==> config.mk <==
export PLATFORM = ihp-sg13g2
export DESIGN_NAME = onehot_decoder_seq_flat
export DESIGN_NICKNAME = d
export VERILOG_FILES = /design/src/rtl/onehot_decoder_pkg.sv /design/src/rtl/onehot_decoder_seq_if.sv /design/src/rtl/onehot_decoder_seq_dwell_timer.sv /design/src/rtl/onehot_decoder_seq.sv /design/src/flat_wrapper.sv
export SDC_FILE = /design/constraint.sdc
export NUM_CORES = 1
export LEC_CHECK = 0
export BUFFER_PORTS_ARGS = -buffer_cell sg13g2_buf_2
export CORE_AREA = 22 22 85 88
export DETAILED_ROUTE_END_ITERATION = 7
export DIE_AREA = 0 0 107 110
export PLACE_DENSITY_LB_ADDON = 0.2
export SLEW_MARGIN = 20
export SYNTH_ARGS = -nofsm -noshare
export SYNTH_HDL_FRONTEND = slang
export SYNTH_SLANG_ARGS = --single-unit
==> constraint.sdc <==
create_clock -name clk -period 0.8 [get_ports clk]
set_input_delay 0.16 -clock clk [delete_from_list [all_inputs] [get_ports clk]]
set_output_delay 0.16 -clock clk [all_outputs]
set_load 0.02 [all_outputs]
==> src/rtl/onehot_decoder_pkg.sv <==
// Shared types and helpers for the sequenced one-hot decoder.
// The scan mode is compiled in only when ONEHOT_DECODER_SCAN_EN is defined.
package onehot_decoder_pkg;

  localparam int MAX_SEL_W = 8;
  localparam int MAX_OUT_W = 1 << MAX_SEL_W;

  typedef enum logic [1:0] {
    IDLE = 2'd0,
    HOLD = 2'd1,
    SCAN = 2'd2
  } state_t;

  // Callers narrow the result to their own output width with a size cast.
  function automatic logic [MAX_OUT_W-1:0] onehot(input logic [MAX_SEL_W-1:0] idx);
    logic [MAX_OUT_W-1:0] one;
    one = 1;
    return one << idx;
  endfunction

endpackage

==> src/rtl/onehot_decoder_seq_if.sv <==
// Select/scan handshake bundle between a controller (master) and the decoder (slave).
// Widths must match the SEL_W/DWELL_W of the decoder instance it connects to.
interface onehot_decoder_seq_if #(
  parameter int SEL_W   = 2,
  parameter int DWELL_W = 4
);
  localparam int OUT_W = 2 ** SEL_W;

  logic               en;
  logic [SEL_W-1:0]   sel;
  logic               sel_valid;
  logic               sel_ready;
  logic               scan_start;
  logic               scan_stop;
  logic [DWELL_W-1:0] dwell;
  logic [OUT_W-1:0]   y;
  logic               y_valid;
  logic               scan_busy;
  logic               scan_wrap;

  modport master (
    output en, sel, sel_valid, scan_start, scan_stop, dwell,
    input  sel_ready, y, y_valid, scan_busy, scan_wrap
  );

  modport slave (
    input  en, sel, sel_valid, scan_start, scan_stop, dwell,
    output sel_ready, y, y_valid, scan_busy, scan_wrap
  );
endinterface

==> src/rtl/onehot_decoder_seq_dwell_timer.sv <==
// Down-counting dwell timer: expire fires on the last cycle of a dwell period.
// Used only when ONEHOT_DECODER_SCAN_EN is defined.
module dwell_timer #(
  parameter int DWELL_W = 4
) (
  input  logic               clk,
  input  logic               rst,
  input  logic               load,
  input  logic [DWELL_W-1:0] load_val,
  input  logic               run,
  output logic               expire
);

  logic [DWELL_W-1:0] cnt;

  assign expire = run && (cnt == '0);

  // Load wins over counting so a reload on expiry starts the next period cleanly.
  always_ff @(posedge clk) begin
    if (rst) begin
      cnt <= '0;
    end else if (load) begin
      cnt <= load_val;
    end else if (run && (cnt != '0)) begin
      cnt <= cnt - 1'b1;
    end
  end

endmodule

==> src/rtl/onehot_decoder_seq.sv <==
// Registered SEL_W-to-2**SEL_W one-hot decoder with valid/ready select and
// an optional auto-scan mode enabled by the ONEHOT_DECODER_SCAN_EN macro.
module onehot_decoder_seq
  import onehot_decoder_pkg::*;
#(
  parameter int SEL_W   = 2,
  parameter int DWELL_W = 4
) (
  input logic                 clk,
  input logic                 rst,
  onehot_decoder_seq_if.slave bus
);

  localparam int OUT_W = 2 ** SEL_W;

  state_t           state;
  logic [OUT_W-1:0] y_q;
  logic             y_valid_q;
  logic             accept;

  function automatic logic [OUT_W-1:0] decode(input logic [SEL_W-1:0] i);
    return OUT_W'(onehot(MAX_SEL_W'(i)));
  endfunction

  assign accept      = bus.sel_valid && bus.sel_ready;
  assign bus.y       = y_q;
  assign bus.y_valid = y_valid_q;

`ifdef ONEHOT_DECODER_SCAN_EN

  logic [SEL_W-1:0]   idx;
  logic [DWELL_W-1:0] dwell_q;
  logic               scan_busy_q;
  logic               scan_wrap_q;
  logic               in_scan;
  logic               start_go;
  logic               expire;

  assign in_scan       = (state == SCAN);
  assign start_go      = bus.en && !in_scan && bus.scan_start && !bus.scan_stop;
  assign bus.sel_ready = bus.en && !in_scan && !bus.scan_start;
  assign bus.scan_busy = scan_busy_q;
  assign bus.scan_wrap = scan_wrap_q;

  // The first period uses the live dwell input; later periods reuse the latched copy.
  dwell_timer #(
    .DWELL_W (DWELL_W)
  ) u_timer (
    .clk      (clk),
    .rst      (rst),
    .load     (start_go || expire),
    .load_val (in_scan ? dwell_q : bus.dwell),
    .run      (in_scan),
    .expire   (expire)
  );

  always_ff @(posedge clk) begin
    if (rst || !bus.en) begin
      state       <= IDLE;
      y_q         <= '0;
      y_valid_q   <= 1'b0;
      scan_busy_q <= 1'b0;
      scan_wrap_q <= 1'b0;
      idx         <= '0;
      if (rst) begin
        dwell_q <= '0;
      end
    end else begin
      case (state)
        SCAN: begin
          if (bus.scan_stop) begin
            state       <= IDLE;
            y_q         <= '0;
            y_valid_q   <= 1'b0;
            scan_busy_q <= 1'b0;
            scan_wrap_q <= 1'b0;
            idx         <= '0;
          end else if (expire) begin
            idx         <= idx + 1'b1;
            y_q         <= decode(idx + 1'b1);
            scan_wrap_q <= &idx;
          end else begin
            scan_wrap_q <= 1'b0;
          end
        end
        default: begin
          // A simultaneous stop cancels the start; sel_ready already blocks the accept.
          if (start_go) begin
            state       <= SCAN;
            idx         <= '0;
            y_q         <= decode('0);
            y_valid_q   <= 1'b1;
            scan_busy_q <= 1'b1;
            scan_wrap_q <= 1'b0;
            dwell_q     <= bus.dwell;
          end else if (accept) begin
            state     <= HOLD;
            y_q       <= decode(bus.sel);
            y_valid_q <= 1'b1;
          end
        end
      endcase
    end
  end

`else

  logic unused_scan_inputs;

  assign unused_scan_inputs = ^{bus.scan_start, bus.scan_stop, bus.dwell};
  assign bus.sel_ready      = bus.en;
  assign bus.scan_busy      = 1'b0;
  assign bus.scan_wrap      = 1'b0;

  always_ff @(posedge clk) begin
    if (rst || !bus.en) begin
      state     <= IDLE;
      y_q       <= '0;
      y_valid_q <= 1'b0;
    end else if (accept) begin
      state     <= HOLD;
      y_q       <= decode(bus.sel);
      y_valid_q <= 1'b1;
    end
  end

`endif

endmodule
==> src/flat_wrapper.sv <==
// flat-port wrapper written by rule: the top's interface ports become plain ports
module onehot_decoder_seq_flat import onehot_decoder_pkg::*;
#(
  parameter int SEL_W   = 2,
  parameter int DWELL_W = 4
)
  (clk, rst, bus_en, bus_sel, bus_sel_valid, bus_scan_start, bus_scan_stop, bus_dwell, bus_sel_ready, bus_y, bus_y_valid, bus_scan_busy, bus_scan_wrap);
  onehot_decoder_seq_if #(.SEL_W(SEL_W), .DWELL_W(DWELL_W)) bus_i ();
  input logic clk;
  input logic rst;
  input wire logic [$bits(bus_i.en)-1:0] bus_en;
  input wire logic [$bits(bus_i.sel)-1:0] bus_sel;
  input wire logic [$bits(bus_i.sel_valid)-1:0] bus_sel_valid;
  input wire logic [$bits(bus_i.scan_start)-1:0] bus_scan_start;
  input wire logic [$bits(bus_i.scan_stop)-1:0] bus_scan_stop;
  input wire logic [$bits(bus_i.dwell)-1:0] bus_dwell;
  output wire logic [$bits(bus_i.sel_ready)-1:0] bus_sel_ready;
  output wire logic [$bits(bus_i.y)-1:0] bus_y;
  output wire logic [$bits(bus_i.y_valid)-1:0] bus_y_valid;
  output wire logic [$bits(bus_i.scan_busy)-1:0] bus_scan_busy;
  output wire logic [$bits(bus_i.scan_wrap)-1:0] bus_scan_wrap;
  assign bus_i.en = bus_en;
  assign bus_i.sel = bus_sel;
  assign bus_i.sel_valid = bus_sel_valid;
  assign bus_i.scan_start = bus_scan_start;
  assign bus_i.scan_stop = bus_scan_stop;
  assign bus_i.dwell = bus_dwell;
  assign bus_sel_ready = bus_i.sel_ready;
  assign bus_y = bus_i.y;
  assign bus_y_valid = bus_i.y_valid;
  assign bus_scan_busy = bus_i.scan_busy;
  assign bus_scan_wrap = bus_i.scan_wrap;
  onehot_decoder_seq #(.SEL_W(SEL_W), .DWELL_W(DWELL_W)) u_core (.clk(clk), .rst(rst), .bus(bus_i));
endmodule
==> impl_metrics.yaml, run 1 <==
timing:
  period_needed_ns: 0.5905
  hold_violations: 0
  relSlewSlack_pct: 96.75
  rsz0062_at_grt: "false"
  fmax_mhz: 1694
  drv_fanout: 0
  tightest_slew_ns: 0.08145
  drv_slew: 0
  setup_viol_count_final: 0
  final.setup.tns_ns: 0
  final.setup_skew_ns: 0
  post-route-period-util_pct: 73.81
logic_synthesis:
  synthTopCellsByCount: "5 x dfrbpq_1, 4 x a21oi_1, 4 x nor2_1"
  syn_area_sq_um: 431.8
  ys.flop_type: "dfrbpq_1"
  synth_cell_types: 11
  yosys.area_share.simple_pct: 26.47
  ys_seq_elements: 5
  synth_area_leaders: "dfrbpq_1 57%, a21oi_1 8.4%, nor2_1 6.7%, nand2b_1 6.3%, nand3b_1 5.9%"
  synth.top_cell.area_share_pct: 56.72
  synth_top_area_cell: "dfrbpq_1"
  syn_inst: 26
  yosysSeqAreaShare_pct: 56.72
  synth.most_common_cell: "dfrbpq_1"
  synth_comb_area_leader: "simple AND/OR/NAND/NOR gates"
  yosys.area_share.xor_xnor_pct: 0
  synth_compound_area_share_pct: 8.403
  synthMuxAreaShare_pct: 0
  postSynthAreaPerCell_sq_um: 16.61
  yosysWarnings: 1
route:
  route.metal4.wl_um: 0
  drcViolationCount: 0
  drt_iter0_drc: 3
  wl_metal2_um: 472
  vias: 190
  wirelength_um: 953
  wire_per_inst_um: 21.66
  dr_wl_metal3_um: 480
  first_pass_iters: 2
  avgViaCountPerCell: 4.318
  ant_nets: 0
place:
  place.port_buffers: 11
  dp_hpwl_um: 832.4
  gp_congestion: 0.4924
  dp.cells: 40
power:
  power.leakage_nw: 213.8
  power_density_mw_per_mm2: 909.5
  p_sw_mw: 0.09034
  swShare_pct: 16.95
  vdd_drop_max_v: 0.003826
  power_frac_comb_pct: 8.6
  p_int_mw: 0.4425
  pwr-share-seq_pct: 65.0
  p_clk_share_pct: 26.4
  total_power_mw: 0.5330
setup_path:
  crit_cells: 1
  cp_slowest_cell: "dfrbpq_1"
  path_cells: "buf_2"
  cp.arrival_ns: 0.43
  rr_startpoint: "u_core.bus.y[0]"
  critPathRequiredTime_ns: 0.64
  ff2ff_path_depth: 3
  critPathCapture: "bus_y[3]"
  crit_path_max_fanout: 2
  r2r_end: "u_core.bus.y[0]"
  crit_start: "u_core.bus.y[3]"
  path_delay_family: "flip-flops"
  critical_path_class: "flip-flop to output port"
  cp-end-kind: "output port"
  rrSetupSlack_ns: 0.31
  critPathBufInv: 1
  critPathMaxStageDelay_ns: 0.19
  critPathLaunchType: "flip-flop"
grt:
  antenna_found_initial: 0
  grt_use_total_pct: 1.330
  grt_pass1_wl_um: 1454
  grt_start_max_net_pins: 8
  grt_overflow_total: 0
  first_global_vias: 224
clock_network:
  clock_sinks: 5
  cts_resized: 0
  clockRootBuffer: "buf_2"
  cts_buffers: 3
  postCtsSetupBuffers: 0
  clk_latency_ns: 0.14
  htree_levels: 1
  clockBufferDepth: 2
  clk_pin_slew_ns: 0.04
  hold_buffers: 0
  cts_tree: "built"
min_path:
  hold_class: "primary input to flip-flop"
  worstHoldPathCells: 3
cells_and_area:
  nNetsFinal: 57
  final_cells: 44
  drive_gt1_share_pct: 34.09
  final_util_pct: 14.50
  areaGrowthSynthToFinish_pct: 35.71
  fill_cells: 318
  n_antenna_cell: 0
floorplanning:
  core_area_sq_mm: 0.004041
  ios: 20
  start_util_pct: 10.69
  die_h_um: 110
  num_tap_cells: 0
  chipWidth_um: 107
  die_area_sq_mm: 0.01177
  row_count: 17
status:
  status: "completed"
run:
  max-cap-violations: 0
==> how the worst min path moves through the flow <==
stage / start / endpoint / slack (ns)
2_1_floorplan: bus_en / u_core.bus.y[1] / 0.26
3_3_place_gp: u_core.bus.y[2] / u_core.bus.y[2] / 0.29
3_5_place_dp: u_core.bus.y[3] / u_core.bus.y[3] / 0.29
4_1_cts: bus_en / u_core.bus.y[3] / 0.21
5_1_grt: bus_en / u_core.bus.y_valid / 0.21
6_report: bus_en / u_core.bus.y[3] / 0.21
==> layout make-up <==
cell class / instances / area [sq um] / area share (%)
clock inverters: 1 / 5.443 / 0.9288
clock buffers: 3 / 27.22 / 4.644
tie cells: 7 / 50.80 / 8.669
flip-flops and latches: 5 / 244.9 / 41.80
repair buffers: 12 / 107.1 / 18.27
multi-input cells: 16 / 150.6 / 25.70
==> power groups by stage <==
stage | logic, mW | registers, mW | clock network (mW)
2_1_floorplan | 0.0231 | 0.354 | 0
3_3_place_gp | 0.0468 | 0.351 | 0
3_5_place_dp | 0.0467 | 0.351 | 0
4_1_cts | 0.0467 | 0.347 | 0.147
5_1_grt | 0.0516 | 0.347 | 0.161
6_report | 0.0458 | 0.347 | 0.141
==> routing by layer <==
layer   vias up  GRT usage [%]  share of wire [%]
Metal5        -              0                  0
Metal4        0              0                  0
Metal1      113              -                  -
Metal2       77          2.655                 50
Metal3        0          2.643                 50
==> cells in the final DEF, fill, tap and decap left out, drive strengths merged <==
master  instances
nor2b           1
nand3           1
a21oi           4
nand2b          4
buf            15
dfrbpq          5
tiehi           5
inv             1
nor2            4
nand3b          2
tielo           2
==> registers in the layout (all words and copies together), names as in the netlist <==
register	count
u_core.bus.y	4
u_core.bus.y_valid	1
==> cell families after synthesis <==
logic type,count (synthesis)
AND/OR/NAND/NOR,12
flip-flops,5
AO/OA/AOI/OAI,4
buffers and inverters,3
other,2
==> stage by stage <==
| step | instance area [sq um] | hold WS [ns] | setup WS (ns) |
|---|---|---|---|
| 3_5_place_dp | 553.4 | 0.2930 | 0.1818 |
| 3_3_place_gp | 553.4 | 0.2900 | 0.1785 |
| 6_report | 586.1 | 0.2069 | 0.2095 |
| 2_1_floorplan | 468.1 | 0.2592 | 0.2741 |
| 5_1_grt | 586.1 | 0.2066 | 0.1625 |
| 4_1_cts | 586.1 | 0.2095 | 0.1917 |
No activity file was read; power rests on OpenSTA's default activity.
==> run 2, diff against run 1 <==
ABC_AREA = 1   (was not set)
==> run 2 against run 1 <==
- power is 3.0% higher
- register-to-register slack better by 0.02 ns
- fmax is 0.49% lower
- hold slack worse by 0.057 ns
- critical path type unchanged
- synthesized area is 11% higher
==> impl_metrics.yaml, run 2 <==
clock_network:
  clockRootBuffer: "buf_2"
  hold_buffers: 0
  cts_tree: "built"
  clock_sinks: 5
  clk_latency_ns: 0.14
  cts_buffers: 3
  postCtsSetupBuffers: 0
  clk_pin_slew_ns: 0.04
  cts_resized: 0
  htree_levels: 1
  clockBufferDepth: 2
logic_synthesis:
  synth_area_leaders: "dfrbpq_1 51%, nand2_1 11%, a21oi_1 7.6%, nor2_1 7.6%, buf_1 4.6%"
  synth_cell_types: 13
  yosysSeqAreaShare_pct: 51.33
  synth.top_cell.area_share_pct: 51.33
  ys.flop_type: "dfrbpq_1"
  synth_top_area_cell: "dfrbpq_1"
  syn_inst: 35
  synth.most_common_cell: "nand2_1"
  syn_area_sq_um: 477.2
  ys_seq_elements: 5
  yosysWarnings: 1
  synthTopCellsByCount: "7 x nand2_1, 5 x dfrbpq_1, 5 x nor2_1"
  postSynthAreaPerCell_sq_um: 13.63
cells_and_area:
  final_util_pct: 15.45
  nNetsFinal: 65
  areaGrowthSynthToFinish_pct: 30.80
  layout_commonest_cell: "buf_2"
  n_antenna_cell: 0
  fill_cells: 310
  layout_common_cells: "14 x buf_2, 7 x nand2_1"
  seqCellArea_sq_um: 244.9
  final_cells: 52
  largest_register_ff_count: 4
  multi_input_area_sq_um: 163.3
  drive_gt1_share_pct: 32.69
timing:
  hold_violations: 0
  tightest_slew_ns: 0.08832
  setup_viol_count_final: 0
  final.setup_skew_ns: 0
  fmax_mhz: 1685
  drv_fanout: 0
  post-route-period-util_pct: 74.17
  rsz0062_at_grt: "false"
  drv_slew: 0
  period_needed_ns: 0.5934
  relSlewSlack_pct: 96.48
  holdWs_ns: 0.1495
  final.setup.tns_ns: 0
setup_path:
  critPathLaunchType: "flip-flop"
  cp-end-kind: "output port"
  critPathBufInv: 1
  critical_path_class: "flip-flop to output port"
  crit_path_max_fanout: 2
  critPathMaxStageDelay_ns: 0.19
  path_cells: "buf_2"
  path_delay_family: "flip-flops"
  cp.arrival_ns: 0.43
  critPathRequiredTime_ns: 0.64
  cp_slowest_cell: "dfrbpq_1"
grt:
  grt_use_total_pct: 1.285
  grt_start_max_net_pins: 6
  first_global_vias: 238
  grt_overflow_total: 0
  grt_pass1_wl_um: 1497
  antenna_found_initial: 0
place:
  gp_congestion: 0.4730
  dp_hpwl_um: 883.2
  place.port_buffers: 11
  dp.cells: 48
route:
  drt_iter0_drc: 14
  wire_per_inst_um: 19.46
  vias: 219
  wl_metal2_um: 498
  avgViaCountPerCell: 4.212
  dr_wl_metal3_um: 513
  route.metal4.wl_um: 0
  drcViolationCount: 0
  ant_nets: 0
  first_pass_iters: 2
  wirelength_um: 1012
min_path:
  hold_class: "primary input to flip-flop"
power:
  vdd_drop_max_v: 0.002026
  power_density_mw_per_mm2: 879.4
  total_power_mw: 0.5489
  power.leakage_nw: 213.3
floorplanning:
  chipWidth_um: 107
  core_area_sq_mm: 0.004041
  row_count: 17
  num_tap_cells: 0
  ios: 20
  die_h_um: 110
  start_util_pct: 11.81
  die_area_sq_mm: 0.01177
run:
  max-cap-violations: 0
status:
  status: "completed"
-- run 2: worst paths after layout --
check,from,to,slack [ns],cells past startpoint
max,u_core.bus.y[3],bus_y[3],0.21,1
min,rst,u_core.bus.y_valid,0.15,2
max reg2reg,u_core.bus.y[0],u_core.bus.y[0],0.33,4
min reg2reg,u_core.bus.y[3],u_core.bus.y[3],0.29,2
-- run 2: routing by layer --
| metal | GRT usage [%] | part of all wire (%) | up-vias |
|---|---|---|---|
| Metal1 | - | - | 132 |
| Metal2 | 2.655 | 49 | 87 |
| Metal3 | 2.484 | 51 | 0 |
| Metal4 | 0 | 0 | 0 |
| Metal5 | 0 | 0 | - |
-- run 2: through the flow --
step                instance area (sq um)  worst slack, ns
global placement                    591.5           0.1714
CTS                                 624.2           0.1898
detailed placement                  591.5           0.1706
floorplan                           513.5           0.3019
finish                              624.2           0.2066
global route                        624.2           0.1650
-- run 2: layout make-up --
type                       instances  area share [%]
clock buffer                       3           4.360
clock inverter                     1          0.8721
inverter                           5           5.233
multi-input combinational         20           26.16
sequential                         5           39.24
tie                                7           8.140
timing repair buffer              11           15.99
-- run 2: cells by family after synthesis --
family,share of synthesized area [%]
simple gates,24.71
buf+inv,11.41
compound gates,9.506
flops,51.33
other cells,3.042
-- run 2: power breakdown --
group          internal [mW]  switching [mW]
Combinational         0.0197          0.0351
Sequential             0.348         0.00237
Clock                 0.0773          0.0662
Total                  0.445           0.104
